## config.mk

```make
export PLATFORM = ihp-sg13g2
export DESIGN_NAME = rng_stream
export DESIGN_NICKNAME = d
export VERILOG_FILES = /design/src/rtl/rng_stream.sv
export SDC_FILE = /design/constraint.sdc
export NUM_CORES = 1
export LEC_CHECK = 0
export BUFFER_PORTS_ARGS = -buffer_cell sg13g2_buf_2
export CAP_MARGIN = 20
export CELL_PAD_IN_SITES_DETAIL_PLACEMENT = 1
export CELL_PAD_IN_SITES_GLOBAL_PLACEMENT = 1
export CORE_UTILIZATION = 45
export CTS_BUF_LIST = sg13g2_buf_2
export CTS_CLUSTER_DIAMETER = 60
export CTS_CLUSTER_SIZE = 5
export DETAILED_ROUTE_END_ITERATION = 6
export PLACE_DENSITY_LB_ADDON = 0.1
export SYNTH_ARGS = -nofsm -noshare
export SYNTH_HDL_FRONTEND = slang
export SYNTH_SLANG_ARGS = --single-unit
export TNS_END_PERCENT = 30
```

## constraint.sdc

```tcl
create_clock -name clk_in -period 3.6 [get_ports clk_in]
set_input_delay 0.72 -clock clk_in [delete_from_list [all_inputs] [get_ports clk_in]]
set_output_delay 0.72 -clock clk_in [all_outputs]
set_load 0.1 [all_outputs]
```

## src/rtl/rng_stream.sv

```systemverilog
// rng_stream: xorshift32 random number source with a valid/ready output stream.
//
// A 32-bit xorshift state advances once per "step". Each step produces a
// candidate, which is the low WIDTH bits of the new state ANDed with a mask
// derived from bound_in. In bounded mode (bound_in != 0) a candidate is
// accepted only if it is below bound_in, which is rejection sampling. Accepted
// candidates are presented on a valid/ready stream. The number of rejected
// candidates is counted and saturates.
//
// Parameters:
//   WIDTH        - output word width, 1..32
//   SEED_DEFAULT - state after reset; also used when a zero seed is loaded
//                  (must be non-zero)
//
// Ports:
//   clk_in       - clock, rising edge
//   rst_in       - asynchronous active-high reset
//   en_in        - generator enable; when low, no steps are taken
//   seed_load_in - one-cycle pulse: load seed_in, drop any pending sample
//   seed_in      - seed value (0 selects SEED_DEFAULT)
//   bound_in     - range bound; 0 = raw WIDTH-bit output, else [0, bound_in-1]
//   ready_in     - consumer takes data_out this cycle
//   valid_out    - data_out holds a sample
//   data_out     - random sample
//   rejects_out  - saturating count of rejected candidates since reset/load
module rng_stream #(
  parameter int unsigned WIDTH        = 16,
  parameter logic [31:0] SEED_DEFAULT = 32'hACE1_2345
) (
  input  logic             clk_in,
  input  logic             rst_in,
  input  logic             en_in,
  input  logic             seed_load_in,
  input  logic [31:0]      seed_in,
  input  logic [WIDTH-1:0] bound_in,
  input  logic             ready_in,
  output logic             valid_out,
  output logic [WIDTH-1:0] data_out,
  output logic [15:0]      rejects_out
);

  typedef enum logic {
    FILL,
    HOLD
  } fsm_t;

  fsm_t             fsm;
  logic [31:0]      state;
  logic [31:0]      nxt;
  logic [31:0]      seed_eff;
  logic [WIDTH-1:0] mask;
  logic [WIDTH-1:0] cand;
  logic             accept;
  logic [15:0]      rejects_inc;

  // One xorshift32 step: shifts 13, 17, 5, applied in that order.
  function automatic logic [31:0] xs(input logic [31:0] x);
    logic [31:0] y;
    y = x;
    y = y ^ (y << 13);
    y = y ^ (y >> 17);
    y = y ^ (y << 5);
    return y;
  endfunction

  assign nxt = xs(state);

  // The smallest all-ones mask that covers bound_in-1 is built by smearing the
  // highest set bit of (bound_in-1) downwards. bound_in == 1 gives 0, so the
  // only candidate is 0. bound_in == 0 selects raw mode, which uses all ones.
  always_comb begin
    logic [WIDTH-1:0] m;
    m = bound_in - WIDTH'(1);
    for (int unsigned i = 1; i < WIDTH; i = i * 2) begin
      m = m | (m >> i);
    end
    mask = (bound_in == '0) ? '1 : m;
  end

  assign cand        = nxt[WIDTH-1:0] & mask;
  assign accept      = (bound_in == '0) || (cand < bound_in);
  assign seed_eff    = (seed_in == '0) ? SEED_DEFAULT : seed_in;
  assign rejects_inc = (rejects_out == '1) ? rejects_out : rejects_out + 16'd1;

  always_ff @(posedge clk_in or posedge rst_in) begin
    if (rst_in) begin
      fsm         <= FILL;
      state       <= SEED_DEFAULT;
      valid_out   <= 1'b0;
      data_out    <= '0;
      rejects_out <= '0;
    end else if (seed_load_in) begin
      // A load discards any held sample and takes no step in this cycle.
      fsm         <= FILL;
      state       <= seed_eff;
      valid_out   <= 1'b0;
      rejects_out <= '0;
    end else begin
      case (fsm)
        FILL: begin
          if (en_in) begin
            state <= nxt;
            if (accept) begin
              data_out  <= cand;
              valid_out <= 1'b1;
              fsm       <= HOLD;
            end else begin
              rejects_out <= rejects_inc;
            end
          end
        end
        HOLD: begin
          // With ready_in low, everything holds (backpressure). When the
          // sample is consumed and enable is high, the replacement is drawn
          // in the same cycle, so the stream can deliver one sample per clock.
          if (ready_in) begin
            if (en_in) begin
              state <= nxt;
              if (accept) begin
                data_out <= cand;
              end else begin
                rejects_out <= rejects_inc;
                valid_out   <= 1'b0;
                fsm         <= FILL;
              end
            end else begin
              valid_out <= 1'b0;
              fsm       <= FILL;
            end
          end
        end
        default: begin
          fsm       <= FILL;
          valid_out <= 1'b0;
        end
      endcase
    end
  end

endmodule
```

==> impl_metrics.ini, run 1 <==
[global_routing]
grt_start_max_net_pins = 17
grt_pass1_wl_um = 34990
antenna_found_initial = 0
grt_pass1_vias = 5230
gr-usage-all-layers_pct = 9.198
overflow = 0

[setup_path]
rrSetupSlack_ns = 0.92
critPathKind = in2reg
ff2ff_path_depth = 11
max_stage_delay_ns = 0.32
cp-start-kind = input pin
worst_ep_required_time_ns = 3.81
cp_slowest_cell = or4_1
worstPathMaxFanout = 8
path_buf_inv = 2
endpoint_kind = register
critPathTopFamily = simple AND/OR/NAND/NOR gates
path_cells = buf_2 > or4_1 > nor4_2 > mux2_1 > nor4_2 > or2_1 > a221oi_1 > or3_1 > a221oi_1 > o21ai_1 > buf_1 > mux2_1
cp_data_arrival_time_ns = 3.29
regToRegStartpoint = state[8]$_DFFE_PP1P_
r2r-end = data_out[5]$_DFFE_PP0P_

[timing]
setup_viol = 0
final_max_slew_viol_count = 0
drv_fanout = 1
skew_ns = 0.01376
setup-tns-final_ns = 0
rsz0062_at_grt = false
hold_viol = 0
fin_crit_sh_pct = 85.52
max_slew_margin_pct = 83.63
tightest_slew_ns = 0.4105
max_clock_freq_mhz = 324.8
period_needed_ns = 3.079

[place]
placed_area_um2 = 10070
io_buffers = 85
gp_congestion = 0.5147
place_hpwl_um = 18110

[power]
max-vdd-ir-drop_v = 0.006353
power.leakage_nw = 585.9
power_mw = 5.261
powerDensity_nw_per_um2 = 510.6

[yosys]
yosysWarningCount = 1
avgSynthCellArea_um2 = 14.91
synth_cell_type_count = 32
netlist_area_um2 = 9466
synth-seq-area-share_pct = 34.16
yosys.area.top_type = dfrbpq_1
yosys_most_used_dff = dfrbpq_1
ys_ff_latch = 66
synth_fp_nets = 688
synth_area_leaders = dfrbpq_1 34%, xnor2_1 13%, mux2_1 7.1%
netlist_instances = 635
synth_top_cell_area_share_pct = 34.16

[floorplan]
boundaryPins = 86
die-area_um2 = 32410
die_h_um = 180.0
initial_core_util_pct = 46.84
rows = 37
nWellTaps = 0
dieWidth_um = 180.0
core_um2 = 20210

[status]
status = finished, violations left
failed_checks = max-fanout violations

[clock_network]
hold_buffers = 0
postCtsSetupBuffers = 0
worstSkewPairLatency_ns = 0.34
cts.sinks = 66
cts_max_level = 4
cts_resized = 0
cts_tree = built
cts_buffer_depth = 2
cts_root_buf = buf_2
cts.clk_slew.worst_paths_ns = 0.06
cts_buffers = 17

[worst_hold_path]
hold_start = valid_out$_DFFE_PP0P_
whs_endpoint = valid_out$_DFFE_PP0P_
worst_hold_path.num_cells = 2
hp-class = reg2reg

[run]
max_cap_viol_count = 0

[routing]
vias = 4804
wl_per_cell_um = 29.37
drtIter0Drc = 230
drc_errors = 0
drtAntennaViolNets = 0
wl_um = 22060
drt-vias-per-instance = 6.397
drt_pre_antenna_iters = 4

[layout]
n_antenna_cell = 0
finalInstanceArea_um2 = 10300
nNetsFinal = 792
drive_gt1_share_pct = 14.51
final_util_pct = 50.99
area_growth_pct = 8.856
[per-layer routing]
layer   share of wire (%)  track usage [%]  wire [µm]
Metal2                 55            23.45      12090
Metal3                 44            14.29       9655
Metal4                1.4          0.09598        313
Metal5                  0                0          0
[state kept, by name, summed over array words and instances, names as in the netlist]
name and count:
state 32, data_out 16, rejects_out 16, fsm 1, valid_out 1
[cells in the mapped netlist, types with 18 or more instances]
| cell | count |
|---|---|
| xnor2_1 | 87 |
| nor2_1 | 69 |
| dfrbpq_1 | 66 |
| o21ai_1 | 50 |
| nand2_1 | 38 |
| mux2_1 | 37 |
| nor3_1 | 27 |
| a21oi_1 | 23 |
| buf_1 | 23 |
| xor2_1 | 20 |
| nor2b_1 | 19 |
| inv_1 | 18 |
| nand3_1 | 18 |
[power breakdown]
group	total, mW	switching [mW]	internal, mW
clock	0.295	0.191	0.104
combinational	3.41	2.09	1.31
sequential	1.56	0.181	1.38
total	5.26	2.46	2.80
[how the worst max path moves through the flow]
stage                           start                 endpoint  slack, ns  cells past startpoint
final                     bound_in[4]  data_out[5]$_DFFE_PP0P_       0.52                     12
after CTS                 bound_in[4]  data_out[5]$_DFFE_PP0P_       0.59                     12
after detailed placement  bound_in[4]  data_out[0]$_DFFE_PP0P_       0.24                     12
after floorplan           bound_in[3]  data_out[0]$_DFFE_PP0P_       0.74                     16
after global routing      bound_in[4]  data_out[5]$_DFFE_PP0P_       0.37                     12
after global placement    bound_in[4]  data_out[2]$_DFFE_PP0P_       0.27                     12
[worst min-delay path: cells and delay by family, from the launching register on]
kind / cells / cell delay [ns]
AOI/OAI and AO/OA: 1 / 0.06
DFF: 1 / 0.19
buffers and inverters: 1 / 0.03
[placed cells by master, fill, tap and decap left out, drive strengths merged]
cell	n
nor2	69
nor2b	19
a21oi	23
nand3	18
nor4	21
a22oi	3
dfrbpq	66
o21ai	50
nand3b	1
or4	10
nand2	38
buf	147
xor2	20
nand2b	14
xnor2	87
a21o	2
mux2	37
a221oi	12
nand4	17
nor3	29
and2	9
inv	32
and3	3
or3	5
or2	14
and4	5
[cells by family after synthesis]
logic type,after synthesis,share of synthesized area (%)
simple gates,272,26.68
mux,37,7.092
compound gates,90,9.449
buf+inv,63,6.211
xor+xnor,107,16.41
flops,66,34.16
[stage by stage]
step | setup slack, ns | hold WS (ns) | cells
2_1_floorplan | 0.7364 | 0.3308 | 635
4_1_cts | 0.5894 | 0.3273 | 751
5_1_grt | 0.3748 | 0.3427 | 751
3_3_place_gp | 0.2743 | 0.3074 | 720
6_report | 0.5214 | 0.3180 | 751
3_5_place_dp | 0.2423 | 0.3091 | 720
[layout make-up]
cell class,instances,area [µm²]
Fill cell,1470,9903
Multi-Input combinational cell,506,5645
Sequential cell,66,3233
Timing Repair Buffer,130,1098
Clock buffer,17,154.2
Inverter,18,97.98
Clock inverter,14,76.20
(Power assumes the default switching activity.)
==> run 2: changes to the inputs <==
Settings changed: CORE_MARGIN set to 20.
==> run 2 against run 1 <==
Effect of this change:
- the flow still finishes with violations (max-fanout violations)
- first-iteration DRC count is 17% higher
- clock skew is 0.0055 ns higher
- sequential cell count stayed put
- final cell count stayed put
- register-to-register slack better by 0.07 ns
- sequential share of layout area stayed put
- sequential power hardly changed
- critical endpoint is now rejects_out[3]$_DFFE_PP0P_
- power hardly changed
- non-clock buffer count stayed put
- largest power group unchanged
- die area is 5.6% higher
- cell area stayed put
- largest cell class unchanged
==> impl_metrics.ini, run 2 (synthesis results as in run 1) <==
[worst_hold_path]
hp-class = reg2reg
hold_start = data_out[15]$_DFFE_PP0P_

[setup_path]
rrSetupSlack_ns = 0.99
endpoint_kind = register
cp_data_arrival_time_ns = 3.20
crit_top_cell = or4_1
critPathTopFamily = simple AND/OR/NAND/NOR gates
critPathKind = in2reg
cp_slowest_cell = or4_1
worst_ep_required_time_ns = 3.81
cp-startpoint = bound_in[4]
path_cells = buf_2 > or4_1 > nor4_2 > mux2_1 > nor4_2 > or4_1 > a221oi_1 > or4_1 > a221oi_1 > buf_1 > buf_1 > nor3_1 > mux2_1
cp-start-kind = input pin
worstPathMaxFanout = 8
regToRegStartpoint = state[8]$_DFFE_PP1P_
max_stage_delay_ns = 0.32
path_buf_inv = 3

[timing]
setup-tns-final_ns = 0
drv_fanout = 1
setup_viol = 0
finalWorstSetupSlack_ns = 0.6074
hold_viol = 0
fin_crit_sh_pct = 83.13
whs_ns = 0.3267
final_max_slew_viol_count = 0
rsz0062_at_grt = false
period_needed_ns = 2.993
skew_ns = 0.01926
max_clock_freq_mhz = 334.2
max_slew_margin_pct = 81.79
tightest_slew_ns = 0.4565

[power]
power_mw = 5.262
power.leakage_nw = 581.9
pwr-share-seq_pct = 29.6
p_sw_mw = 2.465
pwr-share-clk_pct = 5.5
p_comb_share_pct = 64.8
max-vdd-ir-drop_v = 0.005105
powerDensity_nw_per_um2 = 510.7
switching_share_pct = 46.84
p_int_mw = 2.796

[global_routing]
grt_pass1_vias = 5224
overflow = 0
grt_start_max_net_pins = 17
gr-usage-all-layers_pct = 9.034
grt_pass1_wl_um = 35410
antenna_found_initial = 0

[place]
gp_congestion = 0.5249
post-place-cells = 720
place_hpwl_um = 18510
placed_area_um2 = 10070
io_buffers = 85
place_ws_ns = 0.2756

[floorplan]
die_h_um = 185.0
boundaryPins = 86
core_um2 = 20210
nWellTaps = 0
rows = 37
initial_core_util_pct = 46.84
dieWidth_um = 185.0
die-area_um2 = 34240

[layout]
area_growth_pct = 8.856
layout_common_cells = 102 x buf_2, 87 x xnor2_1, 69 x nor2_1
nNetsFinal = 792
fillCellCount = 1475
finalInstanceArea_um2 = 10300
n_antenna_cell = 0
largest_reg_flops = 32
largestRegisters = state (32), data_out (16), rejects_out (16)
drive_gt1_share_pct = 14.51
final_cells = 751
top_register = state
layout_commonest_cell = buf_2
final_util_pct = 50.99

[routing]
wl_per_cell_um = 30.07
drtIter0Drc = 270
drc_errors = 0
drtAntennaViolNets = 0
drt_pre_antenna_iters = 6
drt-vias-per-instance = 6.427
vias = 4827
wl_um = 22590

[status]
status = finished, violations left
failed_checks = max-fanout violations

[clock_network]
cts_root_buf = buf_2
cts_buffer_depth = 2
hold_buffers = 0
cts_tree = built
cts.sinks = 66
worstSkewPairLatency_ns = 0.34
cts_buffers = 17
cts_max_level = 4
cts.clk_slew.worst_paths_ns = 0.06
postCtsSetupBuffers = 0
cts_resized = 0

[run]
max_cap_viol_count = 0
## run 2: cell type report
class | instances | area (µm²) | area share [%]
clock inverter | 14 | 76.20 | 0.7396
inverter | 18 | 97.98 | 0.9509
multi-input combinational | 506 | 5645 | 54.78
sequential | 66 | 3233 | 31.38
timing repair buffer | 130 | 1098 | 10.65
clock buffer | 17 | 154.2 | 1.497
## run 2: path summary, 6_finish.rpt
path / endpoint / cells past startpoint
setup / recovery: rejects_out[3]$_DFFE_PP0P_ / 13
hold / removal: data_out[15]$_DFFE_PP0P_ / 1
setup reg to reg: rejects_out[3]$_DFFE_PP0P_ / 12
hold reg to reg: data_out[15]$_DFFE_PP0P_ / 1
max in group asynchronous: data_out[2]$_DFFE_PP0P_ / 5
min in group asynchronous: state[3]$_DFFE_PP0P_ / 2
## run 2: routing by layer
metal	vias up	track usage (%)	wire length, µm
Metal5	-	0	3
Metal4	2	0.1854	521
Metal2	2283	23.04	12280
Metal3	89	13.97	9778
Metal1	2453	-	-
## run 2: power by group through the flow
stage	Combinational [mW]	Sequential, mW	Clock, mW
6_report	3.41	1.56	0.291
4_1_cts	3.43	1.56	0.301
3_3_place_gp	3.34	1.57	0
2_1_floorplan	2.34	1.85	0
5_1_grt	3.74	1.58	0.334
3_5_place_dp	3.40	1.58	0
## run 2: worst register-to-register path, stage by stage (launching register included)
cell	delay, ns
dfrbpq_1	0.25
xnor2_1	0.19
xor2_1	0.43
xnor2_1	0.19
and2_1	0.12
nor2_1	0.09
nand4_1	0.16
nor4_1	0.21
a221oi_1	0.17
buf_1	0.15
buf_1	0.17
nor3_1	0.18
mux2_1	0.19
==> run 3: changes to the inputs <==
Settings changed: CORE_UTILIZATION 45 to 42.
Clock period 3.6 ns to 2.7 ns, I/O delays scaled along.
==> run 3 against run 2 <==
Effect of this change:
- the run still ends with max-fanout violations unresolved
- first-iteration DRC count shrank 37%
- clock power increased by 33%
- hold slack about the same
- largest cell class unchanged
- critical path depth is 1 higher
- largest power group unchanged
- critical endpoint is now valid_out$_DFFE_PP0P_
- core utilization fell by 1.9 points
- sequential share of layout area decreased by 1.6 points
- highest routed layer unchanged
==> impl_metrics.ini, run 3 (synthesis results as in run 1) <==
[place]
place_hpwl_um = 19700
place_ws_ns = -0.1479
placed_area_um2 = 10610
io_buffers = 85
gp_congestion = 0.5523

[floorplan]
die_h_um = 190.1
nWellTaps = 0
rows = 39
dieWidth_um = 190.1
die-area_um2 = 36150
core_um2 = 22080
boundaryPins = 86
initial_core_util_pct = 42.87

[global_routing]
grt_start_max_net_pins = 17
antenna_found_initial = 0
grt_pass1_vias = 5469
grt_pass1_wl_um = 36660
overflow = 0
gr-usage-all-layers_pct = 8.746

[setup_path]
worst_ep_required_time_ns = 2.89
worstPathMaxFanout = 7
r2r-end = rejects_out[2]$_DFFE_PP0P_
rrSetupSlack_ns = 0.33
endpoint_kind = register
ff2ff_path_depth = 12
regToRegStartpoint = state[23]$_DFFE_PP1P_
cp_data_arrival_time_ns = 2.71
cp-start-kind = input pin
critPathKind = in2reg

[layout]
nNetsFinal = 852
drive_gt1_share_pct = 15.29
finalInstanceArea_um2 = 10840
largestRegisters = state (32), data_out (16), rejects_out (16)
final_util_pct = 49.10
largest_reg_flops = 32
layout_commonest_cell = buf_2
layout_common_cells = 110 x buf_2, 90 x buf_1, 87 x xnor2_1
top_register = state
area_growth_pct = 14.53
n_antenna_cell = 0

[timing]
fin_crit_sh_pct = 93.57
final_max_slew_viol_count = 0
setup_viol = 0
period_needed_ns = 2.526
hold_viol = 0
max_slew_margin_pct = 86.42
finalWorstSetupSlack_ns = 0.1737
rsz0062_at_grt = false
max_clock_freq_mhz = 395.8
tightest_slew_ns = 0.3406
skew_ns = 0.01667
drv_fanout = 1

[routing]
drtIter0Drc = 170
drc_errors = 0
wl_um = 23640
drt_pre_antenna_iters = 5
drtAntennaViolNets = 0
wl_per_cell_um = 29.15
drt-vias-per-instance = 6.290
vias = 5101

[clock_network]
cts.sinks = 66
cts_buffers = 17
cts.clk_slew.worst_paths_ns = 0.06
cts_max_level = 4
cts_root_buf = buf_2
hold_buffers = 0
cts_tree = built
cts_resized = 0
worstSkewPairLatency_ns = 0.33
cts_buffer_depth = 2
postCtsSetupBuffers = 0

[worst_hold_path]
hp-class = reg2reg
worst_hold_path.num_cells = 1
whs_endpoint = data_out[13]$_DFFE_PP0P_
hold_start = data_out[13]$_DFFE_PP0P_

[power]
max-vdd-ir-drop_v = 0.008910
powerDensity_nw_per_um2 = 702.7
power.leakage_nw = 671.2
power_mw = 7.618

[status]
failed_checks = max-fanout violations
status = finished, violations left

[run]
max_cap_viol_count = 0
==> run 3: cell types whose count changed in the layout (fill, tap and decap cells not counted), sizes merged <==
cell,delta
buf,+60
==> run 3: layout make-up <==
| cell class | instances | area, µm² |
|---|---|---|
| clock buffer | 17 | 154.2 |
| clock inverter | 14 | 76.20 |
| fill | 1602 | 11240 |
| inverter | 18 | 97.98 |
| multi-input combinational | 506 | 5645 |
| sequential | 66 | 3233 |
| timing repair buffer | 190 | 1635 |
==> run 3: how the worst max path moves through the flow <==
stage          cells after the start        start  slack (ns)                          end
5_1_grt                           16  bound_in[3]        0.01        valid_out$_DFFE_PP0P_
6_report                          14  bound_in[3]        0.17        valid_out$_DFFE_PP0P_
4_1_cts                           14  bound_in[0]        0.21        valid_out$_DFFE_PP0P_
3_5_place_dp                      15  bound_in[0]       -0.15                fsm$_DFF_PP0_
3_3_place_gp                      14  bound_in[3]       -0.08  rejects_out[14]$_DFFE_PP0P_
2_1_floorplan                     16  bound_in[3]        0.02      data_out[0]$_DFFE_PP0P_
==> run 3: stage by stage <==
stage          instances  setup TNS (ns)  hold slack (ns)
2_1_floorplan        635               0           0.3308
3_3_place_gp         780          -2.019           0.3107
3_5_place_dp         780          -3.217           0.3116
4_1_cts              811               0           0.3324
5_1_grt              811               0           0.3108
6_report             811               0           0.3268
==> run 3: critical path, cell delays in order <==
cell      delay, ns
buf_2          0.06
buf_1          0.08
nor4_2         0.26
nand4_1        0.19
and3_1         0.21
nor4_2         0.25
or2_1          0.14
a221oi_1       0.08
or3_1          0.16
a221oi_1       0.22
buf_2          0.16
buf_1          0.09
o21ai_1        0.09
a221oi_1       0.15
==> run 3: routing by layer <==
metal / wire, µm / vias to the layer above / global-route usage (%)
Metal1: - / 2585 / -
Metal5: 72 / - / 0
Metal2: 12960 / 2410 / 22.47
Metal3: 10040 / 98 / 13.49
Metal4: 564 / 8 / 0.07444
==> run 3: power breakdown <==
| group | total, mW | internal, mW | switching [mW] |
|---|---|---|---|
| Sequential | 2.09 | 1.84 | 0.245 |
| Combinational | 5.15 | 2.21 | 2.94 |
| Clock | 0.387 | 0.138 | 0.248 |
| Total | 7.62 | 4.19 | 3.43 |
